### config.mk
export PLATFORM = ihp-sg13g2
export DESIGN_NAME = bin_to_therm_seq_ctrl
export DESIGN_NICKNAME = d
export VERILOG_FILES = /design/src/rtl/bin_to_therm_seq_ctrl.sv
export SDC_FILE = /design/constraint.sdc
export NUM_CORES = 1
export LEC_CHECK = 0
export BUFFER_PORTS_ARGS = -buffer_cell sg13g2_buf_2
export CAP_MARGIN = 25
export CORE_AREA = 24 24 156 225
export CTS_CLUSTER_SIZE = 5
export DETAILED_ROUTE_END_ITERATION = 10
export DIE_AREA = 0 0 180 249
export HOLD_SLACK_MARGIN = 0.03
export PLACE_DENSITY = 0.66
export SLEW_MARGIN = 20
export SYNTH_ARGS = -nofsm -noshare
export SYNTH_HDL_FRONTEND = slang
export SYNTH_SLANG_ARGS = --single-unit
### constraint.sdc
create_clock -name clk -period 1.57 [get_ports clk]
set_clock_uncertainty 0.15 [all_clocks]
set_input_delay 0.157 -clock clk [delete_from_list [all_inputs] [get_ports clk]]
set_output_delay 0.157 -clock clk [all_outputs]
set_load 0.03 [all_outputs]
### src/rtl/bin_to_therm_seq_ctrl.sv
// bin_to_therm_seq_ctrl: paced update controller for a segmented
// binary-to-thermometer DAC. Buffers codes in a small FIFO, releases one per
// programmable period and drives registered thermometer codes per segment.
// Optional data-weighted averaging on the low segment: BIN_TO_THERM_DWA_EN.
module bin_to_therm_seq_ctrl #(
  parameter  int N          = 10,
  parameter  int FIFO_DEPTH = 4,
  parameter  int DIV_W      = 8,
  localparam int H          = N / 2,
  localparam int M          = (1 << H) - 1,
  localparam int LW         = $clog2(FIFO_DEPTH + 1)
) (
  input  logic             clk,
  input  logic             rst_n,
  input  logic             en,
  input  logic [DIV_W-1:0] div_val,
  input  logic             flush,
  input  logic             s_valid,
  output logic             s_ready,
  input  logic [N-1:0]     s_data,
  output logic [M-1:0]     therm_high,
  output logic [M-1:0]     therm_low,
  output logic             update_strobe,
  output logic             underflow,
  output logic [LW-1:0]    fifo_level
);

  localparam int AW = $clog2(FIFO_DEPTH);

  typedef enum logic [1:0] {IDLE, RUN, HOLD} state_t;

  state_t           r_state, w_state_nxt;
  logic [DIV_W-1:0] r_cnt;
  logic [N-1:0]     r_mem [FIFO_DEPTH];
  logic [AW-1:0]    r_wr_ptr, r_rd_ptr;
  logic [LW-1:0]    r_level;
  logic [M-1:0]     r_therm_high, r_therm_low;
  logic             r_strobe, r_underflow;

  logic             w_empty, w_tick, w_push, w_pop, w_load_cnt;
  logic [N-1:0]     w_pop_data;
  logic [H-1:0]     w_hi, w_lo;
  logic [M-1:0]     w_therm_low;

  function automatic logic [M-1:0] f_therm(input logic [H-1:0] v);
    logic [M-1:0] t;
    t = '0;
    for (int unsigned i = 0; i < M; i++) t[i] = (i < 32'(v));
    return t;
  endfunction

  assign w_empty    = (r_level == '0);
  assign s_ready    = (r_level < LW'(FIFO_DEPTH)) && !flush;
  assign w_push     = s_valid && s_ready;
  assign w_tick     = (r_state != IDLE) && (r_cnt == '0);
  assign w_pop      = w_tick && !w_empty && !flush;
  assign w_pop_data = r_mem[r_rd_ptr];
  assign w_hi       = w_pop_data[N-1:H];
  assign w_lo       = w_pop_data[H-1:0];

`ifdef BIN_TO_THERM_DWA_EN
  logic [H-1:0] r_ptr, w_ptr_nxt;
  logic [H:0]   w_ptr_sum;

  // Rotated thermometer for the low segment, starting at the DWA pointer
  always_comb begin
    int unsigned d;
    w_therm_low = '0;
    for (int unsigned j = 0; j < M; j++) begin
      d = j + M - 32'(r_ptr);
      if (d >= M) d = d - M;
      w_therm_low[j] = (d < 32'(w_lo));
    end
  end

  assign w_ptr_sum = {1'b0, r_ptr} + {1'b0, w_lo};
  assign w_ptr_nxt = (w_ptr_sum >= (H+1)'(M)) ? H'(w_ptr_sum - (H+1)'(M))
                                              : H'(w_ptr_sum);

  // DWA pointer advances by the low field on every update
  always_ff @(posedge clk or negedge rst_n) begin
    if (!rst_n)     r_ptr <= '0;
    else if (flush) r_ptr <= '0;
    else if (w_pop) r_ptr <= w_ptr_nxt;
  end
`else
  assign w_therm_low = f_therm(w_lo);
`endif

  // State register
  always_ff @(posedge clk or negedge rst_n) begin
    if (!rst_n) r_state <= IDLE;
    else        r_state <= w_state_nxt;
  end

  // Next-state logic; disable and flush override, but a tick in the
  // disabling cycle still pops via w_pop
  always_comb begin
    w_state_nxt = r_state;
    w_load_cnt  = 1'b0;
    case (r_state)
      IDLE: if (en && !w_empty) begin
        w_state_nxt = RUN;
        w_load_cnt  = 1'b1;
      end
      RUN:  if (w_tick && w_empty)  w_state_nxt = HOLD;
      HOLD: if (w_tick && !w_empty) w_state_nxt = RUN;
      default: w_state_nxt = IDLE;
    endcase
    if (!en || flush) w_state_nxt = IDLE;
  end

  // Update-period counter: reloads on entry and on every tick, parked in IDLE
  always_ff @(posedge clk or negedge rst_n) begin
    if (!rst_n)                    r_cnt <= '0;
    else if (flush)                r_cnt <= '0;
    else if (w_load_cnt || w_tick) r_cnt <= div_val;
    else if (r_state != IDLE)      r_cnt <= r_cnt - 1'b1;
  end

  // FIFO storage; emptiness is tracked by pointers so no reset needed here
  always_ff @(posedge clk) begin
    if (w_push) r_mem[r_wr_ptr] <= s_data;
  end

  // FIFO pointers and occupancy
  always_ff @(posedge clk or negedge rst_n) begin
    if (!rst_n) begin
      r_wr_ptr <= '0;
      r_rd_ptr <= '0;
      r_level  <= '0;
    end else if (flush) begin
      r_wr_ptr <= '0;
      r_rd_ptr <= '0;
      r_level  <= '0;
    end else begin
      if (w_push) r_wr_ptr <= r_wr_ptr + 1'b1;
      if (w_pop)  r_rd_ptr <= r_rd_ptr + 1'b1;
      case ({w_push, w_pop})
        2'b10:   r_level <= r_level + 1'b1;
        2'b01:   r_level <= r_level - 1'b1;
        default: r_level <= r_level;
      endcase
    end
  end

  // Registered DAC outputs and one-cycle status pulses
  always_ff @(posedge clk or negedge rst_n) begin
    if (!rst_n) begin
      r_therm_high <= '0;
      r_therm_low  <= '0;
      r_strobe     <= 1'b0;
      r_underflow  <= 1'b0;
    end else if (flush) begin
      r_therm_high <= '0;
      r_therm_low  <= '0;
      r_strobe     <= 1'b0;
      r_underflow  <= 1'b0;
    end else begin
      if (w_pop) begin
        r_therm_high <= f_therm(w_hi);
        r_therm_low  <= w_therm_low;
      end
      r_strobe    <= w_pop;
      r_underflow <= w_tick && w_empty;
    end
  end

  assign therm_high    = r_therm_high;
  assign therm_low     = r_therm_low;
  assign update_strobe = r_strobe;
  assign underflow     = r_underflow;
  assign fifo_level    = r_level;

endmodule

# Word level (Yosys, flattened, before mapping)
# Memory sizes are Yosys's and may differ from the RTL's.
# Index checks and enable logic that the tools add are counted.
# word_totals
ramBits	40
elab_cells	130
out_inout_bits	68
input_bits	23
mem_count	1
reg_bits	81
# memory_table
name	depth	width	read_ports	rd_clocked_by_memory_dff	wr	line_no	source
r_mem	4	10	1	0	1	34	logic [N-1:0] r_mem [FIFO_DEPTH];
# classes
reduce_logical	21
add_sub_neg	5
n_mux	24
eq_ne	7
magnitude_cmp	63
# ops
cell	n
5-bit < comparator (first input constant)	30
31-bit 2-to-1 mux	4
4-bit by 5-bit < comparator with 1-bit output (first input constant)	16
3-bit by 5-bit < comparator with 1-bit output (first input constant)	8
8-bit 2-to-1 mux	3
1-bit by 5-bit < comparator with 1-bit output (first input constant)	4
2-bit by 5-bit < comparator with 1-bit output (first input constant)	4
2-bit 2-to-1 mux	8
3-bit != test (second input constant)	3
8-bit logical NOT	1
8-bit by 1-bit subtractor with 8-bit output (second input constant)	1
1-bit logical AND	7
1-bit 2-to-1 mux	6
2-bit one-hot mux with 3 select lines	1
3-bit one-hot mux with 2 select lines	1
2-bit nonzero test	3
3-bit nonzero test	2
2-bit by 1-bit adder with 2-bit output (second input constant)	2
2-bit by 1-bit == test with 1-bit output (second input constant)	2
2-bit == test (second input constant)	2
3-bit by 1-bit adder with 3-bit output (second input constant)	1
1-bit logical NOT	3
3-bit logical NOT	1
3-bit < comparator (second input constant)	1
5 further kinds	6

# Depth between registers and ports, before layout
# Gate-level depths: netlist (run 1).
# depth
depth_word	8
mapped_depth	9

# Worst setup path after synthesis (run 1)
# OpenSTA, ideal clock, no wires.
# synth_timing
kind	register to register
from	reg r_level[2] (netlist: fifo_level[2])
to	mem r_mem[0][0]
setup_slack_ps	9
t_arrival_ps	1289
setup_ps	122
path_stages_with_launch	6
cell_sequence	dfrbpq_1 buf_1 nor2_1 and4_1 buf_1 mux2_1
# synth_between
elab_chain_len	5
# synth_lines
item	line_no	source
from (decl)	36	logic [LW-1:0] r_level;
from (signal assigned)	140	2'b10: r_level <= r_level + 1'b1;
from (signal assigned)	141	2'b01: r_level <= r_level - 1'b1;
from (signal assigned)	142	default: r_level <= r_level;
3-bit < comparator	53	assign s_ready = (r_level < LW'(FIFO_DEPTH)) && !flush;
1-bit logical AND	53	
named net s_ready	19	output logic s_ready,
1-bit logical AND	54	assign w_push = s_valid && s_ready;
1-bit 2-to-1 mux	123	if (w_push) r_mem[r_wr_ptr] <= s_data;
1-bit 2-to-1 mux (not written as such)	123	
to (decl)	34	
# The timed path passes the listed nets, and every way through them passes these cells.

# Worst setup path after layout (run 1)
# layout_timing
from	reg r_cnt[3]
to	reg r_therm_low[4] (netlist: therm_low[4])
# layout_between
elab_chain_len	5
# layout_lines
item	line_no	source
from (decl)	33	logic [DIV_W-1:0] r_cnt;
from (signal assigned)	117	else if (w_load_cnt || w_tick) r_cnt <= div_val;
from (signal assigned)	118	else if (r_state != IDLE) r_cnt <= r_cnt - 1'b1;
8-bit logical NOT	55	assign w_tick = (r_state != IDLE) && (r_cnt == '0);
1-bit logical AND	55	
1-bit logical AND (2 in a row)	56	assign w_pop = w_tick && !w_empty && !flush;
2-bit nonzero test (no line)	n/a	
to (signal assigned)	162	r_therm_low <= w_therm_low;
to (decl)	37	logic [M-1:0] r_therm_high, r_therm_low;
# No other way between the ends.
# A chain may end at the register's enable or synchronous reset.

==> results of run 1 <==
-- critical path, cell delays in order (launching register included) --
cell             delay, ns
sg13g2_dfrbpq_2       0.19
sg13g2_nor4_2         0.21
sg13g2_nand4_1        0.19
sg13g2_buf_4          0.15
sg13g2_nor2_2         0.13
sg13g2_buf_4          0.15
sg13g2_nor2_1         0.04
sg13g2_nor3_1         0.12
-- metrics by stage --
stage               worst slack, ns  setup TNS (ns)  instance area, um^2  hold WS (ns)
finish                       0.0947               0                13600         0.139
global route                -0.0149         -0.0254                13600         0.161
global placement             0.0617               0                11500         0.122
floorplan                   0.00940               0                10600        0.0975
detailed placement          -0.0786          -0.327                11500         0.133
CTS                          0.0152               0                13500         0.141
-- cell usage after synthesis, drive strengths merged --
cell    count
nand2b      9
nand4       4
mux4       10
and3        5
and4        2
nand2      56
or3         1
o21ai      35
tiehi       1
a22oi       7
and2        7
inv        26
or2         7
dfrbpq    121
xor2        2
a21oi      37
nor4        7
mux2       41
a221oi     15
nor2       35
buf        44
nor3       27
nor2b       4
nand3      12
or4         2
a21o        2
xnor2       5
-- worst max path at each step --
stage                   from             to  slack [ns]  depth (start not counted)
6_report            r_cnt[3]   therm_low[4]        0.09                          7
5_1_grt             r_cnt[3]  fifo_level[1]       -0.01                          7
4_1_cts             r_cnt[3]  therm_high[8]        0.02                          6
3_5_place_dp        r_cnt[1]   therm_low[4]       -0.08                          7
3_3_place_gp        r_cnt[1]  therm_low[25]        0.06                          7
2_1_floorplan  fifo_level[2]    r_mem[0][0]       0.009                          5
-- routing by layer --
layer   wire length (um)  vias up  GRT usage, %
Metal5                 0        -             0
Metal1                 -     2375             -
Metal3              9040      116          9.44
Metal4               705        0        0.0400
Metal2             12400     2175          18.2
-- sequential cells by signal (all words and copies together), names as in the netlist --
register and flops:
r_mem 40, therm_high 31, therm_low 31, r_cnt 8, fifo_level 3, r_rd_ptr 2
r_state 2, r_wr_ptr 2, underflow 1, update_strobe 1
-- layout make-up --
type,count,share of cell area (%)
inverter,26,1.04
tie,40,2.14
timing repair buffer,188,13.7
clock inverter,7,0.281
sequential,121,43.8
multi-input combinational,332,28.0
clock buffer,49,11.1
-- cell usage in the layout (no fill, tap or decap), types with 9 or more instances in the layout --
cell type / n
sg13g2_a21oi_1: 37
sg13g2_a221oi_1: 15
sg13g2_buf_1: 52
sg13g2_buf_16: 16
sg13g2_buf_2: 104
sg13g2_buf_8: 36
sg13g2_dfrbpq_1: 119
sg13g2_dlygate4sd3_1: 22
sg13g2_inv_1: 33
sg13g2_mux2_1: 41
sg13g2_mux4_1: 10
sg13g2_nand2_1: 54
sg13g2_nand2b_1: 9
sg13g2_nand3_1: 12
sg13g2_nor2_1: 34
sg13g2_nor3_1: 21
sg13g2_o21ai_1: 35
sg13g2_tiehi: 40
-- power by group through the flow --
stage          logic, mW  registers, mW  clock network [mW]
2_1_floorplan      0.856           4.99                   0
3_3_place_gp        1.18           4.98                   0
3_5_place_dp        1.21           5.01                   0
4_1_cts             1.26           4.98                4.25
5_1_grt             1.39           5.02                4.40
6_report            1.26           4.98                4.21
-- repair_timing --
| item | 4_1_cts | 5_1_grt |
|---|---|---|
| endpoints found under the hold margin | 64 | 0 |
| gates resized for setup | 2 | 13 |
| setup endpoints to repair | 12 | 33 |
| pin swaps | 2 | 8 |
| hold buffers | 22 | 0 |
| setup buffers | 2 | 5 |
-- logic make-up after synthesis --
kind of cell	share of synthesized area (%)
AOI/OAI and AO/OA	9.47
other	0.0707
muxes	11.0
xor gates and xnor gates	0.989
and+or+nand+nor	15.3
DFF	57.7
buffers and inverters	5.46
==> impl_metrics.env, run 1 <==
export IMPL_start_util_pct=39.6
export IMPL_drc_errors_left=0
export IMPL_number_of_drc_markers_in_iteration_0=260
export IMPL_post_synth_top_area_fraction_pct=57.7
export IMPL_final_core_utilization_pct=52.2
export IMPL_max_fanout_violation_count=1
export IMPL_setup_worst_path_class="flop to flop"
export IMPL_postSynthAreaPerCell_um2=19.6
export IMPL_yosys_area_top_type="sg13g2_dfrbpq_1"
export IMPL_pwr_share_comb_pct=12.1
export IMPL_p_int_mw=8.39
export IMPL_layout_filler_cells=1411
export IMPL_nWellTaps=0
export IMPL_diodes=0
export IMPL_min_from="therm_high[26]"
export IMPL_drt_wirelength_per_cell_um=29.0
export IMPL_globalRouteTotalUtil_pct=6.65
export IMPL_cts_sink_count=121
export IMPL_vdd_ir_drop_worst_uv=11300
export IMPL_power_share_clock_pct=40.3
export IMPL_htree_levels=5
export IMPL_min_delay_path_depth=2
export IMPL_violations="fanout limit"
export IMPL_chipWidth_um=180
export IMPL_power_static_leakage_nw=880
export IMPL_area_growth_syn_to_layout_pct=32.0
export IMPL_design_final_nets=781
export IMPL_synth_seq_area_share_pct=57.7
export IMPL_fin_cells=763
export IMPL_coreArea_mm2=0.0259
export IMPL_timing_max_slew_rel_slack_pct=86.0
export IMPL_ys_warn_count=1
export IMPL_io_buffer_count=90
export IMPL_grt_pass1_wl_mm=34.1
export IMPL_class_of_the_worst_hold_path="flop to flop"
export IMPL_cts_root_buf="sg13g2_buf_8"
export IMPL_io_pins=91
export IMPL_total_power_mw=10.5
export IMPL_worst_setup_path_end_kind="flop"
export IMPL_post_route_cells_drive_above_1_share_pct=23.3
export IMPL_cap_violations=0
export IMPL_fmaxAchievable_mhz=678
export IMPL_tritoncts_clock_tree="built"
export IMPL_floorplan_die_height_um=249
export IMPL_drt_wl_total_mm=22.1
export IMPL_r2r_slack_ns=0.09
export IMPL_post_synth_inst_count=524
export IMPL_globalplace_congestion=0.526
export IMPL_synth_cell_area_mm2=0.0103
export IMPL_power_density_mw_per_mm2=771
export IMPL_clock_tree_buffer_depth=3
export IMPL_power_net_switching_mw=2.06
export IMPL_critPathMaxFanout=7
export IMPL_finalMaxSlewViolations=0
export IMPL_critical_path_required_ns=1.63
export IMPL_grt_setup_unrepaired="true"
export IMPL_period_minus_slack_ns=1.48
export IMPL_synth_area_leaders="sg13g2_dfrbpq_1 58%, sg13g2_mux2_1 7.2%, sg13g2_nand2_1 3.8%"
export IMPL_cts_buffers=49
export IMPL_latest_clock_arrival_within_the_worst_skew_pair_ns=0.36
export IMPL_dp_final_hpwl_mm=16.9
export IMPL_fp_row_count=52
export IMPL_detailroute_via_count=4666
export IMPL_result_of_the_run="finished, violations left"
export IMPL_sw_frac_of_total_pct=19.7
export IMPL_die_area_mm2=0.0448
export IMPL_crit_arrival_ns=1.54
export IMPL_rr_endpoint="therm_low[4]"
export IMPL_antenna_violations_before_repair=0
export IMPL_seq_area_mm2=0.00593
export IMPL_drtPass1Iterations=4
export IMPL_whs_endpoint="therm_high[26]"
export IMPL_multi_input_combinational_cell_area_mm2=0.00379
export IMPL_worst_pin_slew_ns=0.350
export IMPL_worst_setup_path_start_kind="flop"
export IMPL_grt_overflow_total=0
export IMPL_ys_types=34
export IMPL_flip_flop_and_latch_count_after_synthesis=121
export IMPL_cts_clock_pin_slew_for_the_worst_setup_and_hold_paths_ns=0.02
export IMPL_worstReg2RegStart="r_cnt[3]"
export IMPL_routed_via_density=6.12
export IMPL_cell_count_of_the_worst_reg_to_reg_path=7
export IMPL_seq_power_share_pct=47.6
export IMPL_antenna_left=0
export IMPL_fin_crit_sh_pct=94.0
export IMPL_grt_max_degree=17
export IMPL_final_setup_viol_count=0
export IMPL_grt_pass1_vias=4861
export IMPL_count_of_placed_standard_cells_including_taps=678
export IMPL_timing_final_hold_violations=0
No activity file was read; power rests on OpenSTA's default activity.
==> inputs of run 2 (changes only) <==
CORE_AREA = 24 24 186 189   (was 24 24 156 225)
DIE_AREA = 0 0 210 213   (was 0 0 180 249)
TNS_END_PERCENT = 30   (was unset)
==> impl_metrics.env, run 2 (synthesis gave the netlist of run 1 again) <==
export IMPL_result_of_the_run="finished, violations left"
export IMPL_violations="fanout limit"
export IMPL_fp_row_count=43
export IMPL_power_density_mw_per_mm2=770
export IMPL_final_core_utilization_pct=51.6
export IMPL_chipWidth_um=210
export IMPL_setup_tns_ns=0
export IMPL_globalplace_congestion=0.547
export IMPL_seq_power_share_pct=47.5
export IMPL_power_share_clock_pct=40.2
export IMPL_latest_clock_arrival_within_the_worst_skew_pair_ns=0.37
export IMPL_pwr_share_comb_pct=12.3
export IMPL_grt_pass1_vias=4976
export IMPL_final_area_mm2=0.0136
export IMPL_power_net_switching_mw=2.05
export IMPL_grt_max_degree=17
export IMPL_grt_overflow_total=0
export IMPL_timing_max_slew_rel_slack_pct=84.4
export IMPL_start_util_pct=39.1
export IMPL_total_power_mw=10.5
export IMPL_detailroute_wirelength_metal4_um=528
export IMPL_post_route_cells_drive_above_1_share_pct=22.1
export IMPL_htree_levels=5
export IMPL_p_int_mw=8.40
export IMPL_class_of_the_worst_hold_path="flop to flop"
export IMPL_cap_violations=0
export IMPL_floorplan_die_height_um=213
export IMPL_drc_errors_left=0
export IMPL_final_setup_viol_count=0
export IMPL_fin_cells=769
export IMPL_vdd_ir_drop_worst_uv=11300
export IMPL_coreArea_mm2=0.0263
export IMPL_cts_buffers=49
export IMPL_grt_pass1_wl_mm=33.8
export IMPL_diodes=0
export IMPL_design_final_nets=787
export IMPL_period_minus_slack_ns=1.53
export IMPL_cts_root_buf="sg13g2_buf_8"
export IMPL_cts_clock_pin_slew_for_the_worst_setup_and_hold_paths_ns=0.02
export IMPL_antenna_left=0
export IMPL_globalRouteTotalUtil_pct=6.51
export IMPL_largest_register_ff_count=40
export IMPL_metal3RoutedLength_mm=9.95
export IMPL_tritoncts_clock_tree="built"
export IMPL_sw_frac_of_total_pct=19.6
export IMPL_clock_tree_buffer_depth=3
export IMPL_area_growth_syn_to_layout_pct=32.2
export IMPL_timing_final_hold_violations=0
export IMPL_largest_register="r_mem"
export IMPL_drt_wl_total_mm=21.6
export IMPL_die_area_mm2=0.0447
export IMPL_wl_metal2_mm=11.2
export IMPL_power_static_leakage_nw=897
export IMPL_worst_pin_slew_ns=0.392
export IMPL_count_of_placed_standard_cells_including_taps=682
export IMPL_most_frequent_standard_cell_in_the_layout_excluding_fill_and_tap_cells="sg13g2_dfrbpq_1"
export IMPL_io_pins=91
export IMPL_critPathMaxFanout=7
export IMPL_drt_wirelength_per_cell_um=28.1
export IMPL_worst_setup_path_end_kind="flop"
export IMPL_layout_filler_cells=1447
export IMPL_setup_worst_path_class="flop to flop"
export IMPL_number_of_drc_markers_in_iteration_0=241
export IMPL_fmaxAchievable_mhz=653
export IMPL_fin_crit_sh_pct=97.6
export IMPL_crit_arrival_ns=1.61
export IMPL_finalMaxSlewViolations=0
export IMPL_critical_path_required_ns=1.65
export IMPL_detailroute_via_count=4686
export IMPL_io_buffer_count=90
export IMPL_max_fanout_violation_count=1
export IMPL_postPlaceCellArea_mm2=0.0116
export IMPL_antenna_violations_before_repair=0
export IMPL_cts_sink_count=121
export IMPL_layout_cells_most_common_list="120 x sg13g2_dfrbpq_1, 97 x sg13g2_buf_2, 65 x sg13g2_buf_1, 54 x sg13g2_nand2_1, 41 x sg13g2_mux2_1"
export IMPL_drtPass1Iterations=4
export IMPL_dp_final_hpwl_mm=16.5
export IMPL_nWellTaps=0
export IMPL_routed_via_density=6.09
export IMPL_worst_setup_path_start_kind="flop"
==> run 2: area by class of cell <==
class,instances,area (um^2),share of cell area (%)
inverters,26,142,1.04
flip-flops and latches,121,5930,43.7
clock buffers,49,1500,11.1
clock inverters,7,38.1,0.281
tie cells,40,290,2.14
multi-input cells,332,3790,27.9
repair buffers,194,1890,13.9
==> run 2: critical path, stage by stage, from the launching register on <==
cell             delay, ns
sg13g2_dfrbpq_2       0.20
sg13g2_nor4_2         0.20
sg13g2_nand4_1        0.18
sg13g2_buf_4          0.14
sg13g2_buf_1          0.10
sg13g2_nor3_2         0.20
sg13g2_o21ai_1        0.12
sg13g2_a21oi_1        0.10
==> run 2: worst paths after layout <==
check	from	to	slack [ns]	cells past startpoint
worst min-delay path	therm_high[28]	therm_high[28]	0.13	2
min in group asynchronous	rst_n	r_state[0]	0.28	2
worst max register to register	r_cnt[1]	therm_low[22]	0.04	7
worst min register to register	therm_high[28]	therm_high[28]	0.13	2
worst max-delay path	r_cnt[1]	therm_low[22]	0.04	7
max in group asynchronous	rst_n	therm_low[22]	0.56	4
==> run 2: routing by layer <==
| metal | GRT usage [%] | part of all wire, % | vias to the layer above |
|---|---|---|---|
| Metal1 | - | - | 2387 |
| Metal2 | 15.9 | 52 | 2195 |
| Metal3 | 10.6 | 46 | 104 |
| Metal4 | 0.109 | 2.4 | 0 |
| Metal5 | 0 | 0 | - |
==> run 2: power groups by stage <==
stage          combinational, mW  sequential [mW]  clock, mW
2_1_floorplan              0.856             4.99          0
3_3_place_gp                1.18             4.98          0
3_5_place_dp                1.20             5.00          0
4_1_cts                     1.25             4.97       4.25
5_1_grt                     1.40             5.01       4.41
6_report                    1.28             4.97       4.20
==> run 2: through the flow <==
stage	hold slack [ns]	setup slack, ns
floorplan	0.0975	0.00940
global placement	0.124	0.0797
detailed placement	0.127	-0.0379
CTS	0.134	0.00566
global route	0.149	-0.0174
finish	0.134	0.0377
==> run 2: what timing repair did <==
action                                  4_1_cts  5_1_grt
hold buffers                                 23        0
endpoints found under the hold margin        77        0
resized for setup                             1        8
setup buffers                                 0        8
endpoints found under the setup margin        6       44
pin swaps                                     0        7
==> inputs of run 3 (changes only) <==
SETUP_SLACK_MARGIN = 0.05   (was unset)
==> impl_metrics.env, run 3 (synthesis gave the netlist of run 1 again) <==
export IMPL_latest_clock_arrival_within_the_worst_skew_pair_ns=0.36
export IMPL_routed_via_density=6.09
export IMPL_setup_tns_ns=0
export IMPL_coreArea_mm2=0.0263
export IMPL_most_frequent_standard_cell_in_the_layout_excluding_fill_and_tap_cells="sg13g2_dfrbpq_1"
export IMPL_violations="fanout limit"
export IMPL_antenna_left=0
export IMPL_timing_final_hold_violations=0
export IMPL_period_minus_slack_ns=1.49
export IMPL_drt_wirelength_per_cell_um=28.1
export IMPL_cts_sink_count=121
export IMPL_cap_violations=0
export IMPL_grt_busiest_layer="Metal2"
export IMPL_result_of_the_run="finished, violations left"
export IMPL_power_static_leakage_nw=903
export IMPL_worst_setup_path_end_kind="flop"
export IMPL_crit_arrival_ns=1.57
export IMPL_tritoncts_clock_tree="built"
export IMPL_worst_pin_slew_ns=0.363
export IMPL_grt_setup_unrepaired="true"
export IMPL_finalMaxSlewViolations=0
export IMPL_io_pins=91
export IMPL_power_share_clock_pct=40.3
export IMPL_largest_register_ff_count=40
export IMPL_globalRouteTotalUtil_pct=6.49
export IMPL_floorplan_die_height_um=213
export IMPL_postPlaceCellArea_mm2=0.0116
export IMPL_sw_frac_of_total_pct=19.8
export IMPL_fin_crit_sh_pct=95.0
export IMPL_p_int_mw=8.41
export IMPL_worstPathCellList="nor4_2, nand4_1, buf_4, buf_8, nor4_2, o21ai_1, o21ai_1"
export IMPL_seq_power_share_pct=47.5
export IMPL_design_final_nets=784
export IMPL_die_area_mm2=0.0447
export IMPL_grt_max_degree=17
export IMPL_drt_wl_total_mm=21.5
export IMPL_final_layout_worst_hold_slack_ns=0.134
export IMPL_clock_tree_buffer_depth=3
export IMPL_total_power_mw=10.5
export IMPL_final_setup_viol_count=0
export IMPL_area_growth_syn_to_layout_pct=32.0
export IMPL_final_area_mm2=0.0136
export IMPL_critical_path_required_ns=1.65
export IMPL_globalRoutemetal4Util_pct=0.0494
export IMPL_detailroute_via_count=4664
export IMPL_io_buffer_count=90
export IMPL_grt_overflow_total=0
export IMPL_power_density_mw_per_mm2=773
export IMPL_dp_final_hpwl_mm=16.4
export IMPL_gr_usage_metal3_pct=10.7
export IMPL_number_of_drc_markers_in_iteration_0=261
export IMPL_grt_pass1_vias=5000
export IMPL_htree_levels=5
export IMPL_critPathMaxFanout=5
export IMPL_drc_errors_left=0
export IMPL_fmaxAchievable_mhz=670
export IMPL_final_core_utilization_pct=51.6
export IMPL_cts_root_buf="sg13g2_buf_8"
export IMPL_diodes=0
export IMPL_nWellTaps=0
export IMPL_worst_setup_path_start_kind="flop"
export IMPL_gr_usage_metal2_pct=15.8
export IMPL_drtPass1Iterations=4
export IMPL_power_net_switching_mw=2.08
export IMPL_max_fanout_violation_count=1
export IMPL_cts_buffers=49
export IMPL_pwr_share_comb_pct=12.2
export IMPL_cts_clock_pin_slew_for_the_worst_setup_and_hold_paths_ns=0.03
export IMPL_largest_register="r_mem"
export IMPL_layout_cells_most_common_list="118 x sg13g2_dfrbpq_1, 99 x sg13g2_buf_2, 63 x sg13g2_buf_1, 53 x sg13g2_nand2_1, 41 x sg13g2_mux2_1"
export IMPL_post_route_cells_drive_above_1_share_pct=22.7
export IMPL_vdd_ir_drop_worst_uv=12200
export IMPL_class_of_the_worst_hold_path="flop to flop"
export IMPL_timing_critical_path_slowest_stage_cell="sg13g2_nor4_2"
export IMPL_globalplace_congestion=0.549
export IMPL_setup_worst_path_class="flop to flop"
export IMPL_start_util_pct=39.1
export IMPL_grt_pass1_wl_mm=33.6
export IMPL_chipWidth_um=210
export IMPL_fp_row_count=43
export IMPL_antenna_violations_before_repair=0
export IMPL_critPathMaxStageDelay_ns=0.22
export IMPL_timing_max_slew_rel_slack_pct=85.5
-- run 3: cell types whose count changed in the layout (fill, tap and decap cells not counted), sizes merged --
| cell | delta |
|---|---|
| dlygate4sd3 | -1 |
| buf | -2 |
-- run 3: through the flow --
stage               setup slack, ns  cells
floorplan                     0.105    563
global placement             0.0125    682
detailed placement          -0.0301    684
CTS                          0.0607    763
global route                -0.0180    766
finish                       0.0783    766
-- run 3: critical path: cells and delay by family, from the launching register on --
| family | cells | cell delay, ns |
|---|---|---|
| AO/OA/AOI/OAI | 2 | 0.24 |
| AND/OR/NAND/NOR | 3 | 0.58 |
| buffers and inverters | 2 | 0.20 |
| flip-flops | 1 | 0.19 |
-- run 3: area by class of cell --
cell class                      count  area, um^2
Tie cell                           40         290
Inverter                           26         142
Fill cell                        1409       12700
Multi-Input combinational cell    332        3810
Timing Repair Buffer              191        1840
Clock buffer                       49        1500
Sequential cell                   121        5930
Clock inverter                      7        38.1
-- run 3: what timing repair did --
action                     4_1_cts  5_1_grt
pin swaps                        0        3
hold endpoints to repair        66        0
hold buffers                    22        0
setup endpoints to repair        9       62
gates resized for setup          1       12
setup buffers                    1        3
-- run 3: final timing paths --
path | start | end | slack [ns] | cells after the start
max | r_cnt[1] | therm_low[12] | 0.08 | 7
min | therm_low[10] | therm_low[10] | 0.13 | 2
max reg2reg | r_cnt[1] | therm_low[12] | 0.08 | 7
min reg2reg | therm_low[10] | therm_low[10] | 0.13 | 2
max in group asynchronous | rst_n | therm_low[0] | 0.52 | 5
min in group asynchronous | rst_n | r_cnt[0] | 0.21 | 2
-- run 3: metal layers --
layer / share of wire, % / wire, um / up-vias
Metal3: 46 / 9930 / 106
Metal1: - / - / 2377
Metal2: 51 / 11000 / 2179
Metal4: 2.6 / 552 / 2
Metal5: 0.019 / 4 / -
-- run 3: power groups by stage --
stage	Clock (mW)	Combinational [mW]	Sequential (mW)
2_1_floorplan	0	0.856	4.99
3_3_place_gp	0	1.18	4.99
3_5_place_dp	0	1.21	5.01
4_1_cts	4.26	1.26	4.98
5_1_grt	4.43	1.40	5.01
6_report	4.23	1.28	4.98
